### config.mk
export PLATFORM = ihp-sg13g2
export DESIGN_NAME = tick_gen
export DESIGN_NICKNAME = d
export VERILOG_FILES = /design/src/rtl/tick_gen.sv
export SDC_FILE = /design/constraint.sdc
export NUM_CORES = 1
export LEC_CHECK = 0
export BUFFER_PORTS_ARGS = -buffer_cell sg13g2_buf_2
export CAP_MARGIN = 30
export CORE_MARGIN = 22
export CORE_UTILIZATION = 54
export CTS_CLUSTER_DIAMETER = 80
export CTS_CLUSTER_SIZE = 8
export DETAILED_ROUTE_END_ITERATION = 10
export PLACE_DENSITY = 0.77
export SKIP_LAST_GASP = 1
export SLEW_MARGIN = 20
export SYNTH_ARGS = -nofsm -noshare
export SYNTH_HDL_FRONTEND = slang
export SYNTH_SLANG_ARGS = --single-unit
### constraint.sdc
create_clock -name clk -period 1.1 [get_ports clk]
set_input_delay 0.11 -clock clk [delete_from_list [all_inputs] [get_ports clk]]
set_output_delay 0.11 -clock clk [all_outputs]
set_load 0.01 [all_outputs]
### src/rtl/tick_gen.sv
// Multi-rate tick generator: a prescaler produces tick_fast, a half-second
// counter derives tick_2hz, blink and tick_1hz from it. All outputs registered.
module tick_gen #(
    parameter int CLOCK_FREQ = 125000000,
    parameter int FAST_HZ    = 1000,
    parameter int SIM_DIV    = 4
) (
    input  logic clk,
    input  logic rst,
    input  logic run,
    input  logic sync,
    input  logic fast_mode,
    output logic tick_fast,
    output logic tick_2hz,
    output logic tick_1hz,
    output logic blink
);

    localparam int PARAMS_OK = ((FAST_HZ >= 2) && (FAST_HZ % 2 == 0) && (SIM_DIV >= 1)) ? 1 : 0;
    localparam int SAFE_HZ   = (FAST_HZ >= 1) ? FAST_HZ : 1;
    localparam int PRE_DIV   = CLOCK_FREQ / SAFE_HZ;
    localparam int HALF      = FAST_HZ / 2;
    localparam int MAX_DIV   = (PRE_DIV > SIM_DIV) ? PRE_DIV : SIM_DIV;
    localparam int PW        = (MAX_DIV > 1) ? $clog2(MAX_DIV) : 1;
    localparam int HW        = (HALF > 1) ? $clog2(HALF) : 1;

    localparam logic [PW-1:0] PRE_TERM  = PW'(PRE_DIV - 1);
    localparam logic [PW-1:0] SIM_TERM  = PW'(SIM_DIV - 1);
    localparam logic [PW-1:0] PRE_ONE   = PW'(1);
    localparam logic [HW-1:0] HALF_LAST = HW'(HALF - 1);
    localparam logic [HW-1:0] HALF_ONE  = HW'(1);

    if ((PARAMS_OK == 0) || (CLOCK_FREQ % SAFE_HZ != 0)) begin : g_bad_params
        $error("tick_gen: illegal CLOCK_FREQ/FAST_HZ/SIM_DIV combination");
    end

    logic [PW-1:0] r_pre;
    logic [HW-1:0] r_half;
    logic          r_blink;
    logic          r_tick_fast;
    logic          r_tick_2hz;
    logic          r_tick_1hz;

    logic [PW-1:0] w_term;
    logic          w_pre_wrap;
    logic          w_half_wrap;

    // Terminal is re-selected every cycle; >= lets a shrinking terminal wrap at once.
    always_comb begin
        w_term      = PRE_TERM;
        w_pre_wrap  = 1'b0;
        w_half_wrap = 1'b0;
        if (fast_mode) begin
            w_term = SIM_TERM;
        end else begin
            w_term = PRE_TERM;
        end
        w_pre_wrap  = (r_pre >= w_term);
        w_half_wrap = w_pre_wrap && (r_half == HALF_LAST);
    end

    // Counter and pulse registers; priority rst > sync > run.
    always_ff @(posedge clk) begin
        if (rst) begin
            r_pre       <= '0;
            r_half      <= '0;
            r_blink     <= 1'b0;
            r_tick_fast <= 1'b0;
            r_tick_2hz  <= 1'b0;
            r_tick_1hz  <= 1'b0;
        end else if (sync) begin
            r_pre       <= '0;
            r_half      <= '0;
            r_blink     <= 1'b0;
            r_tick_fast <= 1'b0;
            r_tick_2hz  <= 1'b0;
            r_tick_1hz  <= 1'b0;
        end else if (run) begin
            r_tick_fast <= w_pre_wrap;
            r_tick_2hz  <= w_half_wrap;
            // tick_1hz marks the half-second wrap where blink falls.
            r_tick_1hz  <= w_half_wrap && r_blink;
            if (w_pre_wrap) begin
                r_pre <= '0;
                if (w_half_wrap) begin
                    r_half  <= '0;
                    r_blink <= ~r_blink;
                end else begin
                    r_half  <= r_half + HALF_ONE;
                    r_blink <= r_blink;
                end
            end else begin
                r_pre   <= r_pre + PRE_ONE;
                r_half  <= r_half;
                r_blink <= r_blink;
            end
        end else begin
            r_pre       <= r_pre;
            r_half      <= r_half;
            r_blink     <= r_blink;
            r_tick_fast <= 1'b0;
            r_tick_2hz  <= 1'b0;
            r_tick_1hz  <= 1'b0;
        end
    end

    assign tick_fast = r_tick_fast;
    assign tick_2hz  = r_tick_2hz;
    assign tick_1hz  = r_tick_1hz;
    assign blink     = r_blink;

endmodule

==> results of run 1 <==
## state kept, by name (all words and copies together), names as in the netlist
register,flops
r_pre,17
tick_1hz,1
r_half,9
blink,1
tick_fast,1
tick_2hz,1
## placed cells by master, fill, tap and decap left out, types with 11 or more instances in the layout
| cell | instances |
|---|---|
| dfrbpq_1 | 24 |
| nand4_1 | 11 |
| buf_4 | 11 |
| buf_1 | 47 |
| tiehi | 30 |
| nand2_1 | 12 |
| inv_1 | 11 |
| buf_2 | 11 |
| nand3_1 | 11 |
| nor2_2 | 17 |
## final cells by class
type                            count  area share, %
Clock buffer                        9          3.248
Clock inverter                      2         0.2706
Inverter                            9          1.218
Multi-Input combinational cell    139          39.02
Sequential cell                    30          36.81
Tie cell                           30          5.413
Timing Repair Buffer               64          14.03
## power by group
group | switching (mW) | internal, mW | total [mW]
Sequential | 0.00167 | 1.48 | 1.48
Combinational | 0.0489 | 0.0239 | 0.0728
Clock | 0.251 | 0.304 | 0.555
Total | 0.302 | 1.81 | 2.11
## timing repair
item	4_1_cts	5_1_grt
pin swaps	25	21
setup buffers	5	3
gates resized for setup	18	12
hold buffers	0	0
setup endpoints to repair	28	30
## layer usage
metal	wire length, µm	vias to the layer above
Metal3	1820	41
Metal4	252	2
Metal5	30	-
Metal2	3333	660
Metal1	-	842
## cells by family after synthesis
kind of cell           Yosys count  share of synthesized area (%)
AO/OA/AOI/OAI                   18                          5.623
XOR/XNOR                        15                          6.961
buffers and inverters           17                          5.395
flip-flops                      30                          46.99
multiplexers                     4                          2.320
other                            1                         0.2320
AND/OR/NAND/NOR                102                          32.48
## final timing paths
path	end	start	slack, ps
worst min register to register	r_half[6]	r_half[6]	310
worst max register to register	r_pre[11]	r_pre[13]	-80
worst min-delay path	r_half[5]	sync	170
worst max-delay path	r_pre[11]	r_pre[13]	-80
## synthesized netlist by cell type (all sizes together), types with 3 or more instances
cell type / count
a21oi: 7
a22oi: 3
and2: 8
and3: 4
and4: 6
buf: 8
dfrbpq: 30
inv: 9
mux2: 4
nand2: 13
nand3: 11
nand4: 11
nor2: 25
nor3: 11
nor4: 6
o21ai: 6
xnor2: 7
xor2: 8
## metrics by stage
stage / TNS [ps] / cells / hold WS (ps) / setup WS (ps)
final: -1508 / 283 / 174.5 / -78.06
after global routing: -3904 / 283 / 186.3 / -165.7
after CTS: -75.21 / 283 / 157.1 / -17.33
after detailed placement: -973.6 / 267 / 295.8 / -66.67
after global placement: -64.94 / 267 / 294.5 / -27.37
after floorplan: 0 / 216 / 270.2 / 0.9687
## worst reg2reg max path: cells and delay by family (launching register included)
| kind | cells | stage delay [ps] |
|---|---|---|
| AO/OA/AOI/OAI | 2 | 350 |
| buffers and inverters | 1 | 200 |
| flip-flops | 1 | 190 |
| AND/OR/NAND/NOR | 3 | 320 |
==> results.sh, run 1 <==
export IMPL_status="complete, but fails checks"
export IMPL_violations="negative setup slack"
export IMPL_cts_tree="built"
export IMPL_yosysWarnings=1
export IMPL_grt_pass1_wl_um=8776
export IMPL_drt_iter0_drc=129
export IMPL_grtUsageTotal_pct=5.527
export IMPL_dr_pass1_iters=4
export IMPL_fin_area_mm2=0.004023
export IMPL_fill_cells=253
export IMPL_post_dp_cell_area_mm2=0.003696
export IMPL_layout_area_overhead_vs_synth_pct=28.60
export IMPL_crit_buf_inv=1
export IMPL_cp_depth=6
export IMPL_antenna_found_initial=0
export IMPL_ys_flop_type="dfrbpq_1"
export IMPL_clock_tree_buffer_depth=2
export IMPL_hold_depth=4
export IMPL_fp_dieArea_mm2=0.01443
export IMPL_max_cap_viol_count=0
export IMPL_cts_sinks=30
export IMPL_ys_seq_elements=30
export IMPL_cp_start_kind="flip-flop"
export IMPL_numPortBuffers=8
export IMPL_use_metal3_pct=6.776
export IMPL_final_max_slew_viol_count=0
export IMPL_grt_use_metal4_pct=0.4341
export IMPL_globalRouteOverflowTotal=0
export IMPL_cp_end_kind="flip-flop"
export IMPL_synthTopCellsByArea="dfrbpq_1 (47%), nand4_1 (3.8%), nor2_2 (3.8%)"
export IMPL_power_mw=2.107
export IMPL_hold_path_class="primary input to flip-flop"
export IMPL_required_ps=1200
export IMPL_nets=288
export IMPL_maxSlewHeadroom_pct=91.95
export IMPL_drive_above_1_share_pct=22.61
export IMPL_rsz0062_at_grt="yes"
export IMPL_crit_family="compound AO/OA/AOI/OAI gates"
export IMPL_cts_root_buf="buf_4"
export IMPL_grt_max_degree=9
export IMPL_ant_nets=0
export IMPL_setup_violations=27
export IMPL_routed_wl_um=5437
export IMPL_htreeDepth=3
export IMPL_path_max_fanout=8
export IMPL_vias=1545
export IMPL_dieWidth_um=120.1
export IMPL_grt_pass1_vias=1530
export IMPL_r2r_cells=6
export IMPL_hold_viol=0
export IMPL_syn_area_mm2=0.003128
export IMPL_register_area_mm2=0.001481
export IMPL_drv_fanout=0
export IMPL_final_util_pct=73.85
export IMPL_fin_ws_ps=-78.06
export IMPL_drc=0
export IMPL_finalCriticalPeriod_ps=1178
export IMPL_clk_pin_slew_ps=40
export IMPL_ir_drop_v=0.004922
export IMPL_path_class="flip-flop to flip-flop"
export IMPL_syn_inst=187
export IMPL_die_h_um=120.1
export IMPL_vias_per_cell=5.459
export IMPL_avgSynthCellArea_um2=16.73
export IMPL_num_tap_cells=0
export IMPL_yosysTopAreaCell="dfrbpq_1"
export IMPL_ioPinCount=9
export IMPL_initial_utilization_pct=57.43
export IMPL_dp_hpwl_um=4193
export IMPL_synth_top_area_share_pct=46.99
export IMPL_p_leak_nw=109.3
export IMPL_ys_types=30
export IMPL_grt_use_metal2_pct=16.19
export IMPL_worstPathCellList="nand4_1 -> a22oi_1 -> nand3_1 -> o21ai_1 -> buf_4 -> nor2_2"
export IMPL_max_freq_mhz=848.9
export IMPL_max_stage_delay_ps=200
export IMPL_timing_final_crit_share_pct=107.1
export IMPL_wl_per_cell_um=19.21
export IMPL_diodes=0
export IMPL_tightest_slew_ps=201.8
export IMPL_cts_made_buffers=9
export IMPL_multi_input_area_mm2=0.001569
export IMPL_p_per_area_mw_per_mm2=523.9
export IMPL_coreArea_mm2=0.005447
export IMPL_core_rowCount=19
export IMPL_finClkSkew_ps=4.353
export IMPL_slowest_stage="o21ai_1"
export IMPL_seq_area_frac_synth_pct=46.99
export IMPL_place_congestion=0.4694
export IMPL_grt_busiest_layer="Metal2"
export IMPL_insertion_delay_ps=220
export IMPL_worstPathArrival_ps=1280
Power figures use the tool's default switching activity.
==> run 2, diff against run 1 <==
- BUFFER_PORTS_ARGS: -buffer_cell sg13g2_buf_2 -> -buffer_cell sg13g2_buf_4
- CORE_MARGIN: 22 -> 20
==> results.sh, run 2 (synthesis gave the netlist of run 1 again) <==
export IMPL_max_stage_delay_ps=200
export IMPL_coreArea_mm2=0.005447
export IMPL_drv_fanout=0
export IMPL_cts_tree="built"
export IMPL_worstPathArrival_ps=1250
export IMPL_fp_dieArea_mm2=0.01348
export IMPL_slowest_stage="nor4_2"
export IMPL_worstPathCellList="nor4_2 -> nand4_1 -> buf_2 -> and3_2 -> nand3_1 -> mux2_1"
export IMPL_numPortBuffers=8
export IMPL_r2r_slack_ps=-50
export IMPL_cts_made_buffers=9
export IMPL_cts_sinks=30
export IMPL_grt_pass1_vias=1486
export IMPL_tightest_slew_ps=193.3
export IMPL_max_cap_viol_count=0
export IMPL_fin_ws_ps=-53.30
export IMPL_r2r_end="r_half[1]"
export IMPL_top_regs="r_pre (17), r_half (9)"
export IMPL_grtUsageTotal_pct=5.745
export IMPL_r2r_cells=6
export IMPL_p_per_area_mw_per_mm2=531.9
export IMPL_post_dp_cell_area_mm2=0.003696
export IMPL_dieWidth_um=116.1
export IMPL_status="complete, but fails checks"
export IMPL_hold_depth=3
export IMPL_setup_violations=24
export IMPL_insertion_delay_ps=220
export IMPL_ioPinCount=9
export IMPL_diodes=0
export IMPL_max_freq_mhz=867.1
export IMPL_fin_area_mm2=0.003977
export IMPL_required_ps=1200
export IMPL_path_class="flip-flop to flip-flop"
export IMPL_rsz0062_at_grt="yes"
export IMPL_largest_register="r_pre"
export IMPL_cts_root_buf="buf_4"
export IMPL_layout_area_overhead_vs_synth_pct=27.15
export IMPL_cp_start_kind="flip-flop"
export IMPL_wl_per_cell_um=18.99
export IMPL_routed_wl_um=5279
export IMPL_htreeDepth=3
export IMPL_dr_pass1_iters=4
export IMPL_ir_drop_v=0.004697
export IMPL_core_rowCount=19
export IMPL_clk_pin_slew_ps=30
export IMPL_p_leak_nw=107.2
export IMPL_nets=283
export IMPL_hold_viol=0
export IMPL_detailedPlace_worstSlack_ps=-98.40
export IMPL_drive_above_1_share_pct=21.58
export IMPL_final_max_slew_viol_count=0
export IMPL_rr_startpoint="r_pre[9]"
export IMPL_final_cell_mix="buf_1 (41), tiehi (30), dfrbpq_1 (24)"
export IMPL_ant_nets=0
export IMPL_globalRouteOverflowTotal=0
export IMPL_vias=1562
export IMPL_cts_hold_buf=0
export IMPL_grt_max_degree=9
export IMPL_num_tap_cells=0
export IMPL_violations="negative setup slack"
export IMPL_grt_pass1_wl_um=8604
export IMPL_die_h_um=116.1
export IMPL_fin_hold_ws_ps=150.3
export IMPL_maxSlewHeadroom_pct=92.29
export IMPL_path_max_fanout=6
export IMPL_dp_hpwl_um=4018
export IMPL_hold_path_class="primary input to flip-flop"
export IMPL_timing_final_crit_share_pct=104.8
export IMPL_largest_reg_flops=17
export IMPL_crit_start="r_pre[9]"
export IMPL_critPathCapture="r_half[1]"
export IMPL_cp_end_kind="flip-flop"
export IMPL_vias_per_cell=5.619
export IMPL_layout_commonest_cell="buf_1"
export IMPL_drt_iter0_drc=101
export IMPL_drc=0
export IMPL_initial_utilization_pct=57.43
export IMPL_finalCriticalPeriod_ps=1153
export IMPL_place_congestion=0.5105
export IMPL_antenna_found_initial=0
export IMPL_clock_tree_buffer_depth=2
export IMPL_fill_cells=273
export IMPL_finClkSkew_ps=6.932
-- run 2: how the worst min path moves through the flow --
stage | start | endpoint | slack [ps]
floorplan | sync | r_half[8] | 270
global placement | r_half[6] | r_half[6] | 300
detailed placement | r_half[6] | r_half[6] | 300
CTS | run | r_pre[0] | 130
global route | run | r_pre[0] | 150
finish | run | r_pre[0] | 150
-- run 2: metal layers --
metal	routed length [µm]	up-vias	part of all wire (%)	GRT usage (%)
Metal1	-	831	-	-
Metal2	3123	682	59	16.81
Metal3	1910	49	36	7.422
Metal4	246	0	4.7	0
Metal5	0	-	0	0
-- run 2: power by group --
group / switching (mW) / internal (mW)
Combinational: 0.0484 / 0.0272
Sequential: 0.00167 / 1.48
Clock: 0.257 / 0.304
-- run 2: cell type report --
type	instances	area (µm²)	share of cell area (%)
clock buffer	9	130.6	3.285
tie	30	217.7	5.474
multi-input combinational	139	1548	38.91
clock inverter	2	10.89	0.2737
inverter	9	48.99	1.232
timing repair buffer	59	540.7	13.59
sequential	30	1481	37.23
-- run 2: worst max-delay path, delay by kind of cell, from the launching register on --
kind                   cells  cell delay (ps)
buffers and inverters      1              120
flip-flops                 1              190
multiplexers               1              160
AND/OR/NAND/NOR            4              570
-- run 2: what timing repair did --
action | in CTS | in global routing
resized for setup | 12 | 10
pin swaps | 25 | 14
endpoints found under the setup margin | 28 | 29
setup buffers | 4 | 2
-- run 2: per-stage QoR --
stage	instances	setup TNS, ps	util, %	total power, mW
3_5_place_dp	261	-1374	67.85	1.559
6_report	278	-480.1	73.02	2.115
5_1_grt	278	-2681	73.02	2.188
3_3_place_gp	261	-763.8	67.85	1.558
4_1_cts	276	-131.3	71.65	2.122
2_1_floorplan	216	0	-	1.544
==> run 3, diff against run 2 <==
- BUFFER_PORTS_ARGS: -buffer_cell sg13g2_buf_4 -> not set
- CORE_UTILIZATION: 54 -> 56
- DONT_BUFFER_PORTS: not set -> 1
==> results.sh, run 3 (synthesis gave the netlist of run 1 again) <==
export IMPL_status="complete, but fails checks"
export IMPL_violations="negative setup slack"
export IMPL_die_h_um=114.7
export IMPL_fin_hold_ws_ps=40.52
export IMPL_instances_no_fill=274
export IMPL_ioPinCount=9
export IMPL_setup_violations=16
export IMPL_drive_above_1_share_pct=21.17
export IMPL_slowest_stage="dfrbpq_2"
export IMPL_final_max_slew_viol_count=0
export IMPL_final_cell_mix="buf_1 (44), tiehi (30), dfrbpq_1 (21)"
export IMPL_worstPathCellList="nand4_1 -> buf_2 -> nor4_2 -> buf_1 -> nand2_1 -> xor2_1 -> nor2_2"
export IMPL_dieWidth_um=114.7
export IMPL_maxSlewHeadroom_pct=91.57
export IMPL_initial_utilization_pct=58.54
export IMPL_timing_final_crit_share_pct=103.0
export IMPL_combPwrFrac_pct=2.8
export IMPL_vias_per_cell=5.679
export IMPL_crit_family="simple AND/OR/NAND/NOR gates"
export IMPL_num_tap_cells=0
export IMPL_hold_path_class="primary input to flip-flop"
export IMPL_max_freq_mhz=882.4
export IMPL_layout_area_overhead_vs_synth_pct=25.70
export IMPL_htreeDepth=3
export IMPL_p_clk_share_pct=26.7
export IMPL_r2r_end="r_pre[14]"
export IMPL_dr_pass1_iters=4
export IMPL_rr_startpoint="r_pre[2]"
export IMPL_core_rowCount=19
export IMPL_p_switching_mw=0.3020
export IMPL_fin_area_mm2=0.003932
export IMPL_fp_dieArea_mm2=0.01316
export IMPL_p_int_mw=1.800
export IMPL_cts_tree="built"
export IMPL_tns_ps=-211.7
export IMPL_largest_reg_flops=17
export IMPL_finClkSkew_ps=3.818
export IMPL_cts_made_buffers=9
export IMPL_largest_register="r_pre"
export IMPL_worstHoldEndpoint="r_pre[0]"
export IMPL_layout_commonest_cell="buf_1"
export IMPL_hold_viol=0
export IMPL_insertion_delay_ps=220
export IMPL_grt_pass1_wl_um=8539
export IMPL_grt_max_degree=13
export IMPL_cp_end_kind="flip-flop"
export IMPL_swShare_pct=14.37
export IMPL_clock_tree_buffer_depth=2
export IMPL_dp_hpwl_um=3881
export IMPL_path_class="flip-flop to flip-flop"
export IMPL_hp_start="run"
export IMPL_dp_cells=250
export IMPL_cp_depth=7
export IMPL_p_leak_nw=108.1
export IMPL_power_mw=2.102
export IMPL_clk_pin_slew_ps=40
export IMPL_routed_wl_um=5511
export IMPL_cts_root_buf="buf_4"
export IMPL_r2r_cells=7
export IMPL_ir_drop_v=0.005088
export IMPL_post_dp_cell_area_mm2=0.003547
export IMPL_wl_per_cell_um=20.11
export IMPL_cts_hold_buf=0
export IMPL_drc=0
export IMPL_required_ps=1200
export IMPL_finalCriticalPeriod_ps=1133
export IMPL_p_per_area_mw_per_mm2=534.6
export IMPL_coreArea_mm2=0.005343
export IMPL_max_cap_viol_count=0
export IMPL_fin_ws_ps=-33.22
export IMPL_grt_pass1_vias=1429
export IMPL_rsz0062_at_grt="yes"
export IMPL_cts_sinks=30
export IMPL_ant_nets=0
export IMPL_nets=279
export IMPL_drv_fanout=0
export IMPL_sequentialPowerShare_pct=70.4
export IMPL_worstPathArrival_ps=1230
export IMPL_globalRouteOverflowTotal=0
export IMPL_diodes=0
export IMPL_numPortBuffers=0
export IMPL_vias=1556
export IMPL_hold_depth=2
export IMPL_drt_iter0_drc=175
export IMPL_top_regs="r_pre (17), r_half (9)"
export IMPL_antenna_found_initial=0
export IMPL_max_stage_delay_ps=210
export IMPL_place_congestion=0.4531
export IMPL_crit_buf_inv=2
export IMPL_r2r_slack_ps=-30
export IMPL_tightest_slew_ps=211.3
export IMPL_path_max_fanout=5
export IMPL_cp_start_kind="flip-flop"
export IMPL_grtUsageTotal_pct=6.105
-- run 3: repair_timing --
action,4_1_cts,5_1_grt
setup endpoints to repair,19,30
gates resized for setup,18,16
setup buffers,8,7
cloned,0,0
pin swaps,13,36
-- run 3: final cells by class --
class	count	area (µm²)
Clock inverter	2	10.89
Tie cell	30	217.7
Timing Repair Buffer	55	473.6
Clock buffer	9	130.6
Multi-Input combinational cell	139	1564
Fill cell	247	1412
Inverter	9	48.99
Sequential cell	30	1486
-- run 3: power groups by stage --
stage                     registers [mW]  logic [mW]  clock network [mW]
after floorplan                     1.49      0.0498                   0
after global placement              1.49      0.0505                   0
after detailed placement            1.49      0.0519                   0
after CTS                           1.48      0.0555               0.573
after global routing                1.48      0.0678               0.621
final                               1.48      0.0596               0.562
-- run 3: worst max-delay path by stage --
stage | startpoint | endpoint | slack, ps
3_3_place_gp | r_pre[2] | r_pre[15] | -30
3_5_place_dp | r_pre[2] | r_pre[12] | -110
5_1_grt | r_pre[8] | r_pre[11] | -130
2_1_floorplan | r_pre[14] | r_pre[7] | 1
4_1_cts | r_pre[15] | r_half[6] | -20
6_report | r_pre[2] | r_pre[14] | -30
-- run 3: layer usage --
metal	part of all wire [%]	global-route usage (%)	routed length, µm
Metal5	0	0	0
Metal4	6.2	0	342
Metal3	34	7.357	1873
Metal2	60	18.52	3295
-- run 3: through the flow --
stage                     worst slack, ps  util, %
final                              -33.22    73.58
after CTS                          -16.57    71.14
after floorplan                    0.9687        -
after global placement             -27.63    66.38
after global routing               -133.1    73.58
after detailed placement           -114.0    66.38
